**config.mk**
```make
export PLATFORM = ihp-sg13g2
export DESIGN_NAME = trace_capture_fifo
export DESIGN_NICKNAME = d
export VERILOG_FILES = /design/src/rtl/trace_capture_fifo.sv
export SDC_FILE = /design/constraint.sdc
export NUM_CORES = 1
export LEC_CHECK = 0
export BUFFER_PORTS_ARGS = -buffer_cell sg13g2_buf_2
export CAP_MARGIN = 20
export CORE_MARGIN = 20
export CORE_UTILIZATION = 37
export CTS_BUF_LIST = sg13g2_buf_4
export CTS_CLUSTER_SIZE = 7
export DETAILED_ROUTE_END_ITERATION = 8
export PLACE_DENSITY = 0.58
export SYNTH_ARGS = -nofsm -noshare
export SYNTH_HDL_FRONTEND = slang
export SYNTH_SLANG_ARGS = --single-unit
```
**constraint.sdc**
```tcl
create_clock -name clock -period 1.97 [get_ports clock]
set_clock_uncertainty 0.05 [all_clocks]
set_input_delay 0.394 -clock clock [delete_from_list [all_inputs] [get_ports clock]]
set_output_delay 0.394 -clock clock [all_outputs]
set_load 0.005 [all_outputs]
```
**src/rtl/trace_capture_fifo.sv**
```systemverilog
// Show-ahead trace FIFO capturing register-file writebacks from cpu_core.
// Define TRACE_FILTER_R0_EN to ignore writes addressed to register 0.
module trace_capture_fifo #(
  parameter int DEPTH = 16
) (
  input  logic                     clock,
  input  logic                     reset_,
  input  logic [31:0]              debug_program_count,
  input  logic [3:0]               debug_register_file_write_enabled,
  input  logic [4:0]               debug_register_file_write_address,
  input  logic [31:0]              debug_register_file_write_data,
  input  logic                     clear,
  output logic                     trace_valid,
  input  logic                     trace_ready,
  output logic [31:0]              trace_program_count,
  output logic [3:0]               trace_write_enabled,
  output logic [4:0]               trace_write_address,
  output logic [31:0]              trace_write_data,
  output logic [$clog2(DEPTH):0]   trace_count,
  output logic [15:0]              overflow_count
);

  localparam int PTR_W   = $clog2(DEPTH);
  localparam int CNT_W   = PTR_W + 1;
  localparam int ENTRY_W = 73;

  logic [ENTRY_W-1:0] mem [DEPTH];
  logic [ENTRY_W-1:0] head;

  logic [PTR_W-1:0] wr_ptr_reg, wr_ptr_next;
  logic [PTR_W-1:0] rd_ptr_reg, rd_ptr_next;
  logic [CNT_W-1:0] count_reg, count_next;
  logic [15:0]      ovf_reg, ovf_next;

  logic capture, full, pop, push, drop;

`ifdef TRACE_FILTER_R0_EN
  assign capture = (debug_register_file_write_enabled != 4'b0000) &&
                   (debug_register_file_write_address != 5'd0);
`else
  assign capture = (debug_register_file_write_enabled != 4'b0000);
`endif

  assign full        = (count_reg == CNT_W'(DEPTH));
  assign trace_valid = (count_reg != '0);
  assign pop         = trace_valid && trace_ready;
  // A pop frees the slot at the same edge, so a full FIFO can still accept.
  assign push        = capture && (!full || pop);
  assign drop        = capture && full && !pop;

  always_comb begin
    wr_ptr_next = wr_ptr_reg;
    rd_ptr_next = rd_ptr_reg;
    count_next  = count_reg;
    ovf_next    = ovf_reg;
    if (clear) begin
      wr_ptr_next = '0;
      rd_ptr_next = '0;
      count_next  = '0;
      ovf_next    = '0;
    end else begin
      if (push) wr_ptr_next = wr_ptr_reg + PTR_W'(1);
      if (pop)  rd_ptr_next = rd_ptr_reg + PTR_W'(1);
      case ({push, pop})
        2'b10:   count_next = count_reg + CNT_W'(1);
        2'b01:   count_next = count_reg - CNT_W'(1);
        default: count_next = count_reg;
      endcase
      if (drop && ovf_reg != 16'hFFFF) ovf_next = ovf_reg + 16'd1;
    end
  end

  always_ff @(posedge clock or negedge reset_) begin
    if (!reset_) begin
      wr_ptr_reg <= '0;
      rd_ptr_reg <= '0;
      count_reg  <= '0;
      ovf_reg    <= '0;
    end else begin
      wr_ptr_reg <= wr_ptr_next;
      rd_ptr_reg <= rd_ptr_next;
      count_reg  <= count_next;
      ovf_reg    <= ovf_next;
    end
  end

  // Storage is not reset; the pointers alone define what is valid.
  always_ff @(posedge clock) begin
    if (push && !clear) begin
      mem[wr_ptr_reg] <= {debug_program_count,
                          debug_register_file_write_enabled,
                          debug_register_file_write_address,
                          debug_register_file_write_data};
    end
  end

  assign head = mem[rd_ptr_reg];

  assign trace_program_count = trace_valid ? head[72:41] : 32'd0;
  assign trace_write_enabled = trace_valid ? head[40:37] : 4'd0;
  assign trace_write_address = trace_valid ? head[36:32] : 5'd0;
  assign trace_write_data    = trace_valid ? head[31:0]  : 32'd0;
  assign trace_count         = count_reg;
  assign overflow_count      = ovf_reg;

endmodule

```
==> run summary, run 1 <==
CP startpoint: rd_ptr_reg[0]
RSZ-0062 raised after global routing: yes
Biggest register: mem
GRT Overall Usage: 7.551%
Initial drt markers: 1071
CP Data Arrival Time: 1.95 ns
XOR/XNOR share of the synthesized area: 0.3264%
PortBufs: 171
Final Net Count: 5624
Cells after Synth: 3605
Die X: 565.7 um
Startpoint types: flip-flop
Share of layout cells above drive strength 1: 17.55%
Post-route minimum period: 2.397 ns
Syn. warnings: 1
Post-DP HPWL: 140700 um
Post-DRT Antenna Nets: 0
CTS Buf Count: 270
Setup CP Type: reg2out
Compound-Gate Fraction of Synth Area: 1.396%
Crit. End Element: primary output
CTS clk-pin slew, worst paths: 0.05 ns
Number of remaining DRC errors: 0
Slew Viols, Final: 0
Initial antenna violation count: 2
Largest family of logic cells by synthesized area: multiplexers
Top_reg_cell synth: dfrbpq_1
Global-route wire length before repair: 281900 um
Comb pwr share: 18.0%
Num tapcells: 0
Worst skew pair latency: 0.70 ns
Hold Crit Start: debug_program_count[20]
Most common cell in the synthesized netlist: mux2_1
PwrDens: 513.7 nW/um2
Max_slew headroom: 64.87%
Mapped Area: 102300 um2
DP Area: 114200 um2
Vias in the first global route: 36.19k
Vias: 31.70k
Setup slack after layout: -0.4267 ns
Largest net degree at the start of global routing: 17
Highest net fanout along the worst path: 8
Final instance area: 123900 um2
CTS Sinks: 1197
GP Congestion: 0.4780
Clock share of power: 18.2%
Post-synthesis sequential area ratio: 57.34%
Hold WC Path Type: in2reg
Placement Setup Slack: -0.5482 ns
Area contributors post-synth: dfrbpq_1 57%, mux2_1 22%, mux4_1 11%, buf_8 1.8%, buf_1 1.6%
Layout filler cell count: 15.29k
Failing checks: fanout limit, setup timing
Fmax achieved: 417.2 MHz
Netlist cell types: 30
CTS tree: built
CTS root buffer: buf_4
Core area: 273900 um2
Period Utilization, post-route: 121.7%
Worst R2R Start: trace_count[1]
Mux cell area share after synthesis: 32.93%
Max clock buf depth: 4
Site Rows: 138
GRT overflow: 0
Worst Path Required: 1.53 ns
Hold Fails Final Rpt: 0
Syn avg cell area: 28.37 um2
Drt pass-1 iters: 4
Multi-input logic area: 38180 um2
Die ar.: 320100 um2
Die Span Y: 565.7 um
Power consumption: 63.64 mW
Worst slew pin tran: 0.8809 ns
Largest register FFs: 1168
Top cell type's share of synthesized area: 57.34%
H-tree Lvls: 5
Simple-gate share of the synthesized area: 2.299%
Yosys top cell by area: dfrbpq_1
Starting Density: 37.34%
DRT Wirelength: 189700 um
Max-fanout violation count: 1
Leakage power: 10260 nW
Pint: 51.97 mW
Ports: 172
WL/cell: 33.40 um
Vias per cell: 5.581
Peak supply drop: 7.844 mV
FF+latch count, synth: 1197
Cells on worst reg2reg path: 10
# diodes: 0
Area Growth Syn to Fin: 21.13%
Share of power burned in registers: 63.8%
Switching Share: 18.32%
Synth top cells by count: 1243 x mux2_1, 1197 x dfrbpq_1, 292 x mux4_1
Outcome: finished, violations left
Max-cap violations: 0
Hold depth: 3
P_sw: 11.66 mW
Sequential Area: 58650 um2
Final setup fails: 73
-- final timing paths --
kind                                          endpoint  slack [ns]
worst max-delay path            trace_program_count[1]       -0.43
worst min-delay path                        mem[8][61]        0.20
worst max register to register              mem[0][24]        0.16
worst min register to register             mem[11][57]        0.27
max in group asynchronous                rd_ptr_reg[1]        1.22
min in group asynchronous            overflow_count[6]        0.29
-- logic make-up after synthesis --
group,count (synthesis)
XOR/XNOR,23
multiplexers,1535
AND/OR/NAND/NOR,259
AO/OA/AOI/OAI,156
flip-flops,1197
other,1
buffers and inverters,434
-- timing repair --
action                                  4_1_cts  5_1_grt
endpoints found under the setup margin       73      298
gates resized for setup                     200      174
hold endpoints to repair                    703        8
setup buffers                                23       42
hold buffers                                 76        1
pin swaps                                    23       50
-- area by class of cell --
class,instances,share of cell area [%]
clock buffer,273,3.199
tie,1168,6.843
timing repair buffer,929,11.13
clock inverter,132,0.6327
sequential,1197,47.34
multi-input combinational,1973,30.82
inverter,8,0.03515
-- placed cells by master, fill, tap and decap left out, types with 2 or more instances in the layout --
cell type      instances
nand3_1               12
and3_1                 3
nor2_1                29
and2_1                 4
inv_1                112
buf_8                160
dfrbpq_2               6
xnor2_1               13
buf_4                340
nand4_1                7
inv_2                 24
nor3_1                 9
dlygate4sd3_1         77
a21oi_1               55
nor2b_2               27
and4_1                12
mux4_1               292
xor2_1                10
nor4_1                 3
a21o_1                 3
mux2_1              1237
inv_4                  4
dfrbpq_1            1191
buf_1                278
o21ai_1               74
or4_1                  2
a21oi_2               23
nor4_2                 6
mux2_2                 6
nor2b_1               49
buf_2                275
nand2_1               41
nand2_2               53
tiehi               1168
buf_16                72
-- per-layer routing --
layer	vias up	part of all wire, %	routed length [um]	GRT usage [%]
Metal1	17263	-	-	-
Metal2	14326	52	98300	17.00
Metal3	103	48	90810	13.46
Metal4	6	0.28	534	0.02827
Metal5	-	0.037	70	0
-- stage by stage --
step,cells,utilization (%),TNS (ns),hold slack (ns)
floorplan,4772,-,0,0.2380
global placement,5139,41.70,-380.14,0.2580
detailed placement,5139,41.70,-384.67,0.2592
CTS,5642,44.58,-39.03,0.02253
global route,5680,45.22,-47.14,0.02824
finish,5680,45.22,-26.73,0.2037
-- power by group through the flow --
| stage | sequential, mW | clock (mW) | combinational (mW) |
|---|---|---|---|
| after floorplan | 40.4 | 0 | 7.81 |
| after global placement | 41.0 | 0 | 10.0 |
| after detailed placement | 41.1 | 0 | 10.1 |
| after CTS | 40.6 | 11.7 | 11.0 |
| after global routing | 40.9 | 12.8 | 12.4 |
| final | 40.6 | 11.6 | 11.5 |
-- worst max-delay path: stages (launching register included) --
cell      delay [ns]
dfrbpq_2        0.23
buf_16          0.10
buf_8           0.08
buf_16          0.08
buf_4           0.08
mux4_1          0.19
nor2b_2         0.10
a21oi_1         0.04
o21ai_1         0.22
buf_2           0.14
Note: power is estimated with default switching activity, not from simulation.
==> run 2, diff against run 1 <==
Settings changed: REMOVE_ABC_BUFFERS set to 1.
==> run 2 against run 1 <==
Net effect:
- the flow still finishes with violations (fanout limit, setup timing)
- combinational power barely moved
- via count shrank 0.22%
- count of clock-buffer cells in the layout stayed put
- cell area down 0.34%
- final cell count is 0.12% lower
- sequential share of layout area grew 0.16 points
- register-to-register slack got worse by 0.05 ns
- die area stayed put
- critical path type unchanged
- largest cell class unchanged
- largest power group unchanged
==> run summary, run 2 (synthesis results as in run 1) <==
Outcome: finished, violations left
Failing checks: fanout limit, setup timing
Vias: 31.63k
Max_slew headroom: 84.43%
CP Data Arrival Time: 1.98 ns
Peak supply drop: 6.268 mV
DP Cell Count: 5119
P_sw: 11.63 mW
Starting Density: 37.34%
Hold Fails Final Rpt: 0
Max-cap violations: 0
Vias per cell: 5.575
Die Span Y: 565.7 um
Setup CP Type: reg2out
Num tapcells: 0
Leakage power: 10270 nW
Switching Share: 18.23%
Post-DP HPWL: 136000 um
Share of power burned in registers: 63.6%
Final Net Count: 5622
Worst Path Required: 1.53 ns
Share of layout cells above drive strength 1: 17.84%
Hold WC Path Type: in2reg
CTS tree: built
Most common cell after layout, fill and taps aside: mux2_1
Die ar.: 320100 um2
Final setup fails: 73
PortBufs: 171
Comb pwr share: 18.4%
Vias in the first global route: 36.19k
Ports: 172
CP startpoint: rd_ptr_reg[0]
GRT Overall Usage: 7.429%
Crit. End Element: primary output
Setup slack after layout: -0.4524 ns
Worst skew pair latency: 0.69 ns
H-tree Lvls: 5
Number of remaining DRC errors: 0
Post-route minimum period: 2.422 ns
Max clock buf depth: 4
DRT Wirelength: 185900 um
Core area: 273900 um2
CTS clk-pin slew, worst paths: 0.05 ns
GRT overflow: 0
Period Utilization, post-route: 123.0%
WL/cell: 32.76 um
Max-fanout violation count: 1
GP Congestion: 0.4816
RSZ-0062 raised after global routing: yes
Die X: 565.7 um
PwrDens: 516.9 nW/um2
Fmax achieved: 412.8 MHz
Startpoint types: flip-flop
Worst R2R Start: trace_count[0]
Initial antenna violation count: 3
CTS Buf Count: 269
Global-route wire length before repair: 279600 um
Pint: 52.17 mW
CTS Sinks: 1197
Post-DRT Antenna Nets: 0
Area Growth Syn to Fin: 20.72%
Biggest register: mem
Clock share of power: 18.1%
CTS root buffer: buf_4
Highest net fanout along the worst path: 7
Power consumption: 63.81 mW
R2r setup slk: 0.11 ns
Most frequent cells in the layout: 1241 x mux2_1, 1191 x dfrbpq_1, 1168 x tiehi
Initial drt markers: 925
Final cell count without fillers: 5673
Worst slew pin tran: 0.3903 ns
Largest net degree at the start of global routing: 17
Slew Viols, Final: 0
Drt pass-1 iters: 5
Hold Crit Start: debug_register_file_write_data[11]
Site Rows: 138
Largest register FFs: 1168
==> run 2: changes by cell type in the layout (fill, tap and decap cells not counted), sizes merged <==
| cell | before | now |
|---|---|---|
| inv | 140 | 133 |
| antennanp | 0 | 1 |
| dlygate4sd3 | 77 | 76 |
==> run 2: worst max-delay path: stages (launching register included) <==
cell      delay (ns)
dfrbpq_2        0.23
buf_16          0.10
buf_2           0.09
buf_16          0.08
buf_16          0.07
mux4_1          0.19
nor2b_1         0.10
a21oi_1         0.05
o21ai_1         0.23
buf_2           0.15
==> run 2: area by class of cell <==
cell class	instances	area, um2
Tie cell	1168	8477
Antenna cell	1	5.443
Sequential cell	1197	58650
Clock inverter	125	743.9
Multi-Input combinational cell	1973	38270
Timing Repair Buffer	928	13300
Clock buffer	273	3963
Inverter	8	43.55
Fill cell	15318	150500
==> run 2: repair_timing <==
item	4_1_cts	5_1_grt
setup buffers	44	48
endpoints found under the setup margin	73	277
gates cloned	0	0
pin swaps	40	66
endpoints found under the hold margin	692	0
hold buffers	76	0
gates resized for setup	295	188
==> run 2: worst paths after layout <==
kind | to | cells after the start
max in group asynchronous | wr_ptr_reg[3] | 3
max | trace_write_enabled[2] | 9
min | mem[8][11] | 3
min reg2reg | mem[10][43] | 1
max reg2reg | mem[9][21] | 11
min in group asynchronous | trace_count[0] | 2
==> run 2: metal layers <==
layer | share of wire (%) | up-vias | global-route usage [%] | wire length, um
Metal3 | 48 | 89 | 13.35 | 90120
Metal1 | - | 17255 | - | -
Metal4 | 0.40 | 6 | 0 | 736
Metal2 | 51 | 14278 | 16.61 | 94980
Metal5 | 0.016 | - | 0 | 30
==> run 2: per-stage QoR <==
step	util [%]	cell area [um2]	hold slack, ns	setup WS [ns]	setup TNS, ns
global placement	41.29	113100	0.2544	-0.07945	-2.396
finish	45.07	123500	0.2080	-0.4524	-24.97
global route	45.07	123500	0.008449	-0.6989	-47.11
detailed placement	41.29	113100	0.2538	-0.05828	-1.133
CTS	44.58	122100	0.08677	-0.5686	-37.16
floorplan	-	105000	0.2366	-7.907	-984.82
==> run 2: power by group through the flow <==
| stage | Combinational (mW) | Sequential [mW] | Clock (mW) |
|---|---|---|---|
| after floorplan | 8.52 | 40.6 | 0 |
| after global placement | 9.94 | 41.0 | 0 |
| after detailed placement | 10.0 | 41.0 | 0 |
| after CTS | 11.3 | 40.6 | 11.7 |
| after global routing | 12.6 | 40.9 | 12.8 |
| final | 11.7 | 40.6 | 11.5 |
